**src/rtl/reaper_pkg.sv**
```systemverilog
// Shared types and constants for the Reaper program-counter sequencer.
// Holds the run-state encoding and the error codes shown on the error LED path.
package reaper_pkg;

    typedef enum logic [1:0] {
        ST_RUN    = 2'd0,
        ST_HALTED = 2'd1,
        ST_ERROR  = 2'd2
    } pc_state_e;

    localparam logic [1:0] ERR_NONE = 2'b00;
    localparam logic [1:0] ERR_OVF  = 2'b01;
    localparam logic [1:0] ERR_UNF  = 2'b10;
    localparam logic [1:0] ERR_RETI = 2'b11;

endpackage : reaper_pkg

```
**src/rtl/reaper_return_stack.sv**
```systemverilog
// Hardware return-address LIFO for the Reaper PC unit.
// The pointer register doubles as the occupancy count; overflowing pushes and underflowing pops are dropped.
module reaper_return_stack #(
    parameter int WIDTH = 8,
    parameter int DEPTH = 8
) (
    input  logic                   Clock,
    input  logic                   Reset,
    input  logic                   Push,
    input  logic                   Pop,
    input  logic [WIDTH-1:0]       Push_Data,
    output logic [WIDTH-1:0]       Top,
    output logic [$clog2(DEPTH):0] Count,
    output logic                   Full,
    output logic                   Empty
);

    localparam int AW = $clog2(DEPTH);
    localparam int CW = AW + 1;

    logic [WIDTH-1:0] mem_r [DEPTH];
    logic [CW-1:0]    ptr_r;
    logic             do_push_s;
    logic             do_pop_s;
    logic [AW-1:0]    top_idx_s;
    logic [AW-1:0]    wr_idx_s;

    assign Full      = (ptr_r == CW'(DEPTH));
    assign Empty     = (ptr_r == {CW{1'b0}});
    assign do_push_s = Push & ~Full;
    assign do_pop_s  = Pop & ~Empty & ~do_push_s;
    assign top_idx_s = AW'(ptr_r - CW'(1));
    assign wr_idx_s  = ptr_r[AW-1:0];
    assign Top       = mem_r[top_idx_s];
    assign Count     = ptr_r;

    // Stack pointer / occupancy count.
    always_ff @(posedge Clock or negedge Reset) begin
        if (!Reset) begin
            ptr_r <= {CW{1'b0}};
        end else if (do_push_s) begin
            ptr_r <= ptr_r + CW'(1);
        end else if (do_pop_s) begin
            ptr_r <= ptr_r - CW'(1);
        end
    end

    // Entry storage; contents are not cleared by reset.
    always_ff @(posedge Clock) begin
        if (do_push_s) begin
            mem_r[wr_idx_s] <= Push_Data;
        end
    end

endmodule : reaper_return_stack

```
**src/rtl/reaper_pc_unit.sv**
```systemverilog
// Reaper program-counter sequencer: next-PC priority mux, run/halt/error FSM,
// saved interrupt PC and the shared return-address stack.
module reaper_pc_unit
    import reaper_pkg::*;
#(
    parameter int          PC_WIDTH     = 8,
    parameter int          STACK_DEPTH  = 8,
    parameter int unsigned RESET_VECTOR = 32'd0,
    parameter int unsigned INT_VECTOR   = 32'h0000_00F0
) (
    input  logic                         Clock,
    input  logic                         Reset,
    input  logic                         Step_En,
    input  logic                         Halt,
    input  logic                         Resume,
    input  logic                         Branch_Taken,
    input  logic [PC_WIDTH-1:0]          Branch_Target,
    input  logic                         Jump,
    input  logic                         Call,
    input  logic [PC_WIDTH-1:0]          Jump_Target,
    input  logic                         Ret,
    input  logic                         Interrupt,
    input  logic                         Int_Return,
    output logic [PC_WIDTH-1:0]          PC,
    output logic [PC_WIDTH-1:0]          NextPC,
    output logic                         Halted,
    output logic                         Int_Active,
    output logic [$clog2(STACK_DEPTH):0] Stack_Count,
    output logic                         Err_Out,
    output logic [1:0]                   Err_Code
);

    localparam logic [PC_WIDTH-1:0] RESET_PC_C = PC_WIDTH'(RESET_VECTOR);
    localparam logic [PC_WIDTH-1:0] INT_PC_C   = PC_WIDTH'(INT_VECTOR);

    pc_state_e           state_r;
    pc_state_e           state_nxt_s;
    logic [PC_WIDTH-1:0] pc_r;
    logic [PC_WIDTH-1:0] pc_nxt_s;
    logic [PC_WIDTH-1:0] epc_r;
    logic [PC_WIDTH-1:0] epc_nxt_s;
    logic [PC_WIDTH-1:0] pc_inc_s;
    logic                int_active_r;
    logic                int_active_nxt_s;
    logic [1:0]          err_code_r;
    logic [1:0]          err_code_nxt_s;
    logic                halted_r;
    logic                err_out_r;
    logic                push_s;
    logic                pop_s;
    logic [PC_WIDTH-1:0] stack_top_s;
    logic                stack_full_s;
    logic                stack_empty_s;

    assign pc_inc_s = pc_r + PC_WIDTH'(1);

    reaper_return_stack #(
        .WIDTH (PC_WIDTH),
        .DEPTH (STACK_DEPTH)
    ) u_return_stack (
        .Clock     (Clock),
        .Reset     (Reset),
        .Push      (push_s),
        .Pop       (pop_s),
        .Push_Data (pc_inc_s),
        .Top       (stack_top_s),
        .Count     (Stack_Count),
        .Full      (stack_full_s),
        .Empty     (stack_empty_s)
    );

    // Next-state, next-PC and stack control; everything holds unless Step_En is high.
    always_comb begin
        state_nxt_s      = state_r;
        pc_nxt_s         = pc_r;
        epc_nxt_s        = epc_r;
        int_active_nxt_s = int_active_r;
        err_code_nxt_s   = err_code_r;
        push_s           = 1'b0;
        pop_s            = 1'b0;
        if (Step_En) begin
            case (state_r)
                ST_RUN: begin
                    // A fresh interrupt swallows the current instruction so it re-executes on return.
                    if (Interrupt && !int_active_r) begin
                        epc_nxt_s        = pc_r;
                        pc_nxt_s         = INT_PC_C;
                        int_active_nxt_s = 1'b1;
                    end else if (Int_Return) begin
                        if (int_active_r) begin
                            pc_nxt_s         = epc_r;
                            int_active_nxt_s = 1'b0;
                        end else begin
                            state_nxt_s    = ST_ERROR;
                            err_code_nxt_s = ERR_RETI;
                        end
                    end else if (Ret) begin
                        if (stack_empty_s) begin
                            state_nxt_s    = ST_ERROR;
                            err_code_nxt_s = ERR_UNF;
                        end else begin
                            pc_nxt_s = stack_top_s;
                            pop_s    = 1'b1;
                        end
                    end else if (Call) begin
                        if (stack_full_s) begin
                            state_nxt_s    = ST_ERROR;
                            err_code_nxt_s = ERR_OVF;
                        end else begin
                            pc_nxt_s = Jump_Target;
                            push_s   = 1'b1;
                        end
                    end else if (Jump) begin
                        pc_nxt_s = Jump_Target;
                    end else if (Branch_Taken) begin
                        pc_nxt_s = Branch_Target;
                    end else if (Halt) begin
                        state_nxt_s = ST_HALTED;
                    end else begin
                        pc_nxt_s = pc_inc_s;
                    end
                end
                ST_HALTED: begin
                    // Waking by interrupt returns past the HALT instruction.
                    if (Interrupt && !int_active_r) begin
                        state_nxt_s      = ST_RUN;
                        epc_nxt_s        = pc_inc_s;
                        pc_nxt_s         = INT_PC_C;
                        int_active_nxt_s = 1'b1;
                    end else if (Resume) begin
                        state_nxt_s = ST_RUN;
                        pc_nxt_s    = pc_inc_s;
                    end else begin
                        state_nxt_s = ST_HALTED;
                    end
                end
                ST_ERROR: begin
                    state_nxt_s = ST_ERROR;
                end
                default: begin
                    state_nxt_s    = ST_ERROR;
                    err_code_nxt_s = err_code_r;
                end
            endcase
        end else begin
            state_nxt_s = state_r;
        end
    end

    // Sequencer state registers; outputs are registered alongside the state.
    always_ff @(posedge Clock or negedge Reset) begin
        if (!Reset) begin
            state_r      <= ST_RUN;
            pc_r         <= RESET_PC_C;
            epc_r        <= {PC_WIDTH{1'b0}};
            int_active_r <= 1'b0;
            err_code_r   <= ERR_NONE;
            halted_r     <= 1'b0;
            err_out_r    <= 1'b0;
        end else begin
            state_r      <= state_nxt_s;
            pc_r         <= pc_nxt_s;
            epc_r        <= epc_nxt_s;
            int_active_r <= int_active_nxt_s;
            err_code_r   <= err_code_nxt_s;
            halted_r     <= (state_nxt_s == ST_HALTED);
            err_out_r    <= (state_nxt_s == ST_ERROR);
        end
    end

    assign PC         = pc_r;
    assign NextPC     = pc_inc_s;
    assign Halted     = halted_r;
    assign Int_Active = int_active_r;
    assign Err_Out    = err_out_r;
    assign Err_Code   = err_code_r;

endmodule : reaper_pc_unit

```
**config.mk**
```make
export PLATFORM = ihp-sg13g2
export DESIGN_NAME = reaper_pc_unit
export DESIGN_NICKNAME = d
export VERILOG_FILES = /design/src/rtl/reaper_pkg.sv /design/src/rtl/reaper_return_stack.sv /design/src/rtl/reaper_pc_unit.sv
export SDC_FILE = /design/constraint.sdc
export NUM_CORES = 1
export LEC_CHECK = 0
export ABC_CLOCK_PERIOD_IN_PS = 2150
export BUFFER_PORTS_ARGS = -buffer_cell sg13g2_buf_4
export CORE_MARGIN = 20
export CORE_UTILIZATION = 32
export CTS_CLUSTER_DIAMETER = 200
export DETAILED_ROUTE_END_ITERATION = 8
export PLACE_DENSITY = 0.59
export SLEW_MARGIN = 0
export SYNTH_ARGS = -nofsm -noshare
export SYNTH_HDL_FRONTEND = slang
export SYNTH_SLANG_ARGS = --single-unit
```
**constraint.sdc**
```tcl
create_clock -name Clock -period 2.15 [get_ports Clock]
set_clock_uncertainty 0.05 [all_clocks]
set_input_delay 0.215 -clock Clock [delete_from_list [all_inputs] [get_ports Clock]]
set_output_delay 0.215 -clock Clock [all_outputs]
set_load 0.1 [all_outputs]
```
==> results of run 1 <==
-- cell usage after synthesis, types with 4 or more instances --
cell / count
or2_1: 6
buf_8: 5
nand3_1: 12
nor4_1: 4
buf_1: 26
nor2b_1: 12
o21ai_1: 68
inv_1: 22
mux2_1: 16
nor3_1: 5
and2_1: 6
nand2_1: 65
nor2_1: 57
nand3b_1: 5
nand2b_1: 16
a21oi_1: 43
xnor2_1: 12
dfrbpq_1: 91
buf_2: 12
nand4_1: 7
buf_4: 5
a22oi_1: 7
a21oi_2: 6
mux4_1: 10
nor3_2: 4
a221oi_1: 10
xor2_1: 6
-- final timing paths --
kind,end,depth (start not counted)
worst max-delay path,u_return_stack.mem_r[1][6]$_DFFE_PP_,7
worst min-delay path,epc_r[6]$_DFFE_PN0P_,1
worst max register to register,u_return_stack.mem_r[1][6]$_DFFE_PP_,7
worst min register to register,u_return_stack.mem_r[5][6]$_DFFE_PP_,2
max in group asynchronous,epc_r[0]$_DFFE_PN0P_,3
min in group Clock,Err_Code[0]$_DFFE_PN0P_,3
-- registers in the layout (all words and copies together), names as in the netlist --
name                  cells
Err_Code                  2
state_r                   2
epc_r                     8
PC                        8
Int_Active                1
Err_Out                   1
u_return_stack.mem_r     64
u_return_stack.Count      4
Halted                    1
-- worst reg2reg max path, stage by stage (launching register included) --
cell      delay, ns
dfrbpq_1       0.22
nand2b_2       0.16
nor4_2         0.24
nand3_1        0.42
nor3_2         0.40
buf_1          0.25
nor2_1         0.07
a21oi_1        0.07
-- layer usage --
layer	up-vias	wire, um
Metal4	0	549
Metal1	2175	-
Metal5	-	0
Metal3	93	9365
Metal2	2025	10170
-- cell type report --
| cell class | count | area share |
|---|---|---|
| sequential | 91 | 0.4060 |
| timing repair buffer | 100 | 0.09998 |
| inverter | 22 | 0.01091 |
| clock inverter | 5 | 0.002479 |
| tie | 64 | 0.04231 |
| multi-input combinational | 389 | 0.3700 |
| clock buffer | 17 | 0.06825 |
-- cells by family after synthesis --
logic type,Yosys count,share of synthesized area
flops,91,0.4856
mux,26,0.07312
buf+inv,71,0.07115
compound gates,135,0.1446
simple gates,210,0.1963
other cells,1,0.0007905
xor+xnor,18,0.02846
-- power groups by stage --
stage	combinational (mW)	sequential [mW]	clock, mW
5_1_grt	3.12	3.30	1.74
2_1_floorplan	1.72	3.60	0
3_5_place_dp	2.91	3.27	0
6_report	2.90	3.26	1.65
4_1_cts	2.93	3.25	1.67
3_3_place_gp	2.89	3.27	0
-- stage by stage --
stage | cell area (sq um) | util | cells
global route | 10980 | 0.3907 | 688
finish | 10980 | 0.3907 | 688
CTS | 10980 | 0.3907 | 688
detailed placement | 10200 | 0.3631 | 666
global placement | 10200 | 0.3631 | 666
floorplan | 9638 | - | 615
==> impl_metrics.tcl, run 1 <==
set metrics [dict create \
    status "complete, but fails checks" \
    failed_checks "fanout limit" \
    layout_common_cells "91 x dfrbpq_1, 68 x o21ai_1, 65 x nand2_1" \
    critical_path_class "register to register" \
    relSlewSlack 0.8001 \
    ys_ff_latch 91 \
    metal2_usage 0.1471 \
    start_util 0.3267 \
    n_fill_cell 1773 \
    finalCritPeriodShare 0.9313 \
    vdd_drop_max_uv 9548 \
    yosys_warnings 1 \
    power.switching_mw 2.744 \
    use_metal4 0.002210 \
    dr.pass1.iters 4 \
    crit_slowest_cell "nand3_1" \
    hold_buffers 0 \
    hpwl_um 16000 \
    synth_area_leaders "dfrbpq_1 49%, o21ai_1 6.7%, nand2_1 5.1%" \
    slowest_delay_ns 0.41 \
    cp-end-kind "register" \
    timing.hold.ws_ns 0.05728 \
    synthCells 552 \
    pwr-share-comb 0.372 \
    post-route-min-period_ns 2.002 \
    worstSetupStartpoint "state_r[1]$_DFF_PN0_" \
    final-setup-viol-count 0 \
    gp_congestion 0.5384 \
    critical_path_buf_inv_count 1 \
    leakage_nw 1127 \
    taps 0 \
    place_ws_ns 0.1104 \
    die_h_um 209.4 \
    grt_pass1_wl_um 30510 \
    die_w_um 209.4 \
    pwr-share-seq 0.417 \
    dieArea_sq_um 43840 \
    cpLargestDelayFamily "simple AND/OR/NAND/NOR gates" \
    detail-route-antenna-nets 0 \
    clock_path_buffers 2 \
    grt.busiest_layer "Metal2" \
    netlist_area_sq_um 9181 \
    totalWireLength_um 20080 \
    hp-class "input port to asynchronous set/reset pin" \
    ff2ff_setup_slack_ns 0.15 \
    htreeDepth 4 \
    required_ns 2.27 \
    ys_seq_area_frac 0.4856 \
    power_mw 7.802 \
    clock_power_share 0.211 \
    worst_slack_ns 0.1477 \
    cap_violations 0 \
    cts_buffers 17 \
    multi_input_area_sq_um 4062 \
    grt_overflow 0 \
    power.internal_mw 5.057 \
    cts_num_sinks 91 \
    path_clk_slew_ns 0.03 \
    grt_pass1_vias 4352 \
    crit_chain "nand2b_2, nor4_2, nand3_1, nor3_2, buf_1, nor2_1, a21oi_1" \
    fp-row-count 44 \
    grt_max_degree 17 \
    syn_area_per_cell_sq_um 16.63 \
    r2r_start "state_r[1]$_DFF_PN0_" \
    portBuffers 51 \
    grtUsagemetal3 0.1022 \
    power_density_nw_per_um2 710.7 \
    cts_resized 0 \
    critPathLaunchType "register" \
    cp_max_fo 8 \
    clk_latency_ns 0.30 \
    regArea_sq_um 4458 \
    wl_per_cell_um 29.19 \
    worst_slew_pin_slew_ns 0.5012 \
    finalSetupTns_ns 0 \
    ios 52 \
    root_buffer "buf_8" \
    ys_types 38 \
    postCtsSetupBuffers 0 \
    cp.arrival_ns 2.12 \
    hold_violations 0 \
    cts_tree "built" \
    max_freq_ghz 0.4994 \
    grt_use_total 0.06162 \
    drcViolationCount 0 \
    sw_frac_of_total 0.3517 \
    rsz0062_at_grt "false" \
    final_common_cell "dfrbpq_1" \
    drv_fanout 1 \
    coreArea_sq_um 28100 \
    drive_gt1_frac 0.1221 \
    nNetsFinal 712 \
    drv_slew 0 \
    synth_top_cell_area_share 0.4856 \
    ys.flop_type "dfrbpq_1" \
    syn_to_final_growth_pct 19.58 \
    viasPerCell 6.240 \
    diodes 0 \
    yosys.area.top_type "dfrbpq_1" \
    first_iter_violations 237 \
    num_vias 4293 \
    antenna_found_initial 0 \
]
Note: power is estimated with default switching activity, not from simulation.
==> inputs of run 2 (changes only) <==
- PLACE_DENSITY: 0.59 -> 0.47
- SYNTH_HIERARCHICAL: default -> 1
==> run 2 against run 1 <==
  * Final area is 1.3% higher
  * Die area is 1.6% lower
  * Hold slack better by 0.0079 ns
  * Wire length is 1.1% lower
  * Critical path type is now register to output port
  * Combinational power is 18% lower
  * Critical endpoint is now NextPC[5]
  * First-iteration DRC count is 17% lower
  * Critical path depth is 2 lower
  * The run still ends with fanout limit unresolved
  * Non-clock buffer count is 9 lower
  * Via count is 11% lower
  * Sequential share of layout area is 0.44 points lower
  * Synthesized area is 1.9% lower
  * Setup slack better by 0.18 ns
==> impl_metrics.tcl, run 2 <==
set metrics [dict create \
    status "complete, but fails checks" \
    failed_checks "fanout limit" \
    grt_pass1_wl_um 29920 \
    ys.flop_type "dfrbpq_1" \
    synth_top_cell_area_share 0.4952 \
    cp_max_fo 8 \
    clock_power_share 0.240 \
    synth_area_leaders "dfrbpq_1 50%, mux2_1 16%, nand2_1 3.1%" \
    ff2ff_setup_slack_ns 0.38 \
    hp-class "input port to asynchronous set/reset pin" \
    diodes 0 \
    syn_to_final_growth_pct 23.52 \
    critPathLaunchType "register" \
    die_h_um 207.7 \
    worst_slack_ns 0.3255 \
    wl_metal3_um 9540 \
    r2r_start "u_return_stack/Count[1]$_DFFE_PN0P_" \
    syn_area_per_cell_sq_um 19.07 \
    fp-row-count 43 \
    dr.pass1.iters 4 \
    final_common_cell "dfrbpq_1" \
    regMostFlops "u_return_stack/mem_r" \
    first_iter_violations 197 \
    hold_buffers 0 \
    largest_reg_flops 64 \
    max_freq_ghz 0.5481 \
    leakage_nw 1066 \
    grtUsagemetal3 0.1093 \
    postCtsSetupBuffers 0 \
    hold_violations 0 \
    worstSetupStartpoint "PC[1]$_DFFE_PN0P_" \
    start_util 0.3306 \
    root_buffer "buf_8" \
    power.switching_mw 2.315 \
    detail-route-antenna-nets 0 \
    wl_per_cell_um 31.22 \
    cts_tree "built" \
    route.metal4.wl_um 638 \
    place_ws_ns 0.3859 \
    taps 0 \
    coreArea_sq_um 27230 \
    post-route-min-period_ns 1.824 \
    ios 52 \
    metal2_usage 0.1482 \
    grt_use_total 0.06357 \
    grt.busiest_layer "Metal2" \
    pwr-share-seq 0.429 \
    hpwl_um 15290 \
    r2r-end "PC[4]$_DFFE_PN0P_" \
    yosys.area.top_type "dfrbpq_1" \
    drv_fanout 1 \
    synth.most_common_cell "dfrbpq_1" \
    cp.arrival_ns 1.56 \
    vdd_drop_max_uv 7783 \
    fin_util 0.4084 \
    pwr-share-comb 0.331 \
    cap_violations 0 \
    r2r_cells 11 \
    htreeDepth 4 \
    portBuffers 51 \
    place_area_sq_um 10280 \
    wl_metal2_um 9675 \
    cts_resized 0 \
    ys_types 33 \
    critical_path_class "register to output port" \
    fin_cells 636 \
    worst_slew_pin_slew_ns 0.3838 \
    final-setup-viol-count 0 \
    num_vias 3840 \
    finalCritPeriodShare 0.8486 \
    nNetsFinal 651 \
    viasPerCell 6.038 \
    cts_buffers 17 \
    drive_gt1_frac 0.1447 \
    antenna_found_initial 0 \
    grt_pass1_vias 4119 \
    drcViolationCount 0 \
    ys_ff_latch 91 \
    synth_commonest_cells "91 x dfrbpq_1, 80 x mux2_1, 39 x nand2_1, 26 x nor2_1, 26 x o21ai_1" \
    die_w_um 207.7 \
    required_ns 1.88 \
    timing.hold.ws_ns 0.06519 \
    gp_congestion 0.4718 \
    relSlewSlack 0.8469 \
    power_density_nw_per_um2 649.6 \
    cts_num_sinks 91 \
    dieArea_sq_um 43150 \
    cp-endpoint "NextPC[5]" \
    power_mw 7.224 \
    totalWireLength_um 19850 \
    synthCells 472 \
    layout_common_cells "86 x dfrbpq_1, 80 x mux2_1, 64 x tiehi" \
    use_metal4 0.0006233 \
    cp-end-kind "output port" \
    grt_overflow 0 \
    rsz0062_at_grt "false" \
    fin_area_sq_um 11120 \
    path_clk_slew_ns 0.03 \
    place_inst 605 \
    clock_path_buffers 2 \
    ys_seq_area_frac 0.4952 \
    clk_latency_ns 0.30 \
    finalSetupTns_ns 0 \
    grt_max_degree 17 \
    drv_slew 0 \
    yosys_warnings 4 \
    power.internal_mw 4.907 \
    netlist_area_sq_um 9003 \
    sw_frac_of_total 0.3205 \
]
## run 2: per-layer routing
metal   vias to the layer above  share of wire
Metal3                       67           0.48
Metal1                     2005              -
Metal5                        -              0
Metal2                     1768           0.49
Metal4                        0          0.032
## run 2: worst max-delay path: stages, from the launching register on
cell and delay, ns:
dfrbpq_2 0.24, nand4_1 0.27, buf_1 0.18, nor2_1 0.17
xnor2_1 0.19, buf_4 0.22
## run 2: worst min path at each step
stage | startpoint | end
2_1_floorplan | epc_r[0]$_DFFE_PN0P_ | epc_r[0]$_DFFE_PN0P_
4_1_cts | Reset | Err_Code[1]$_DFFE_PN0P_
5_1_grt | Reset | Err_Code[1]$_DFFE_PN0P_
3_3_place_gp | epc_r[0]$_DFFE_PN0P_ | epc_r[0]$_DFFE_PN0P_
6_report | Reset | Err_Code[1]$_DFFE_PN0P_
3_5_place_dp | epc_r[0]$_DFFE_PN0P_ | epc_r[0]$_DFFE_PN0P_
## run 2: area by class of cell
cell class	instances	area [sq um]
fill	1702	16110
clock inverter	5	27.22
sequential	91	4467
inverter	22	119.8
timing repair buffer	91	1038
multi-input combinational	337	4189
tie	64	464.5
clock buffer	26	814.7
## run 2: cells by family after synthesis
kind of cell	share of synthesized area
xor+xnor	0.02902
other cells	0.0008062
buf+inv	0.03991
mux	0.1909
compound gates	0.08920
simple gates	0.1550
flops	0.4952
## run 2: power groups by stage
stage | logic [mW] | clock network (mW) | registers, mW
floorplan | 1.39 | 0 | 3.47
global placement | 2.43 | 0 | 3.12
detailed placement | 2.42 | 0 | 3.13
CTS | 2.43 | 1.76 | 3.11
global route | 2.58 | 1.83 | 3.14
finish | 2.39 | 1.74 | 3.10
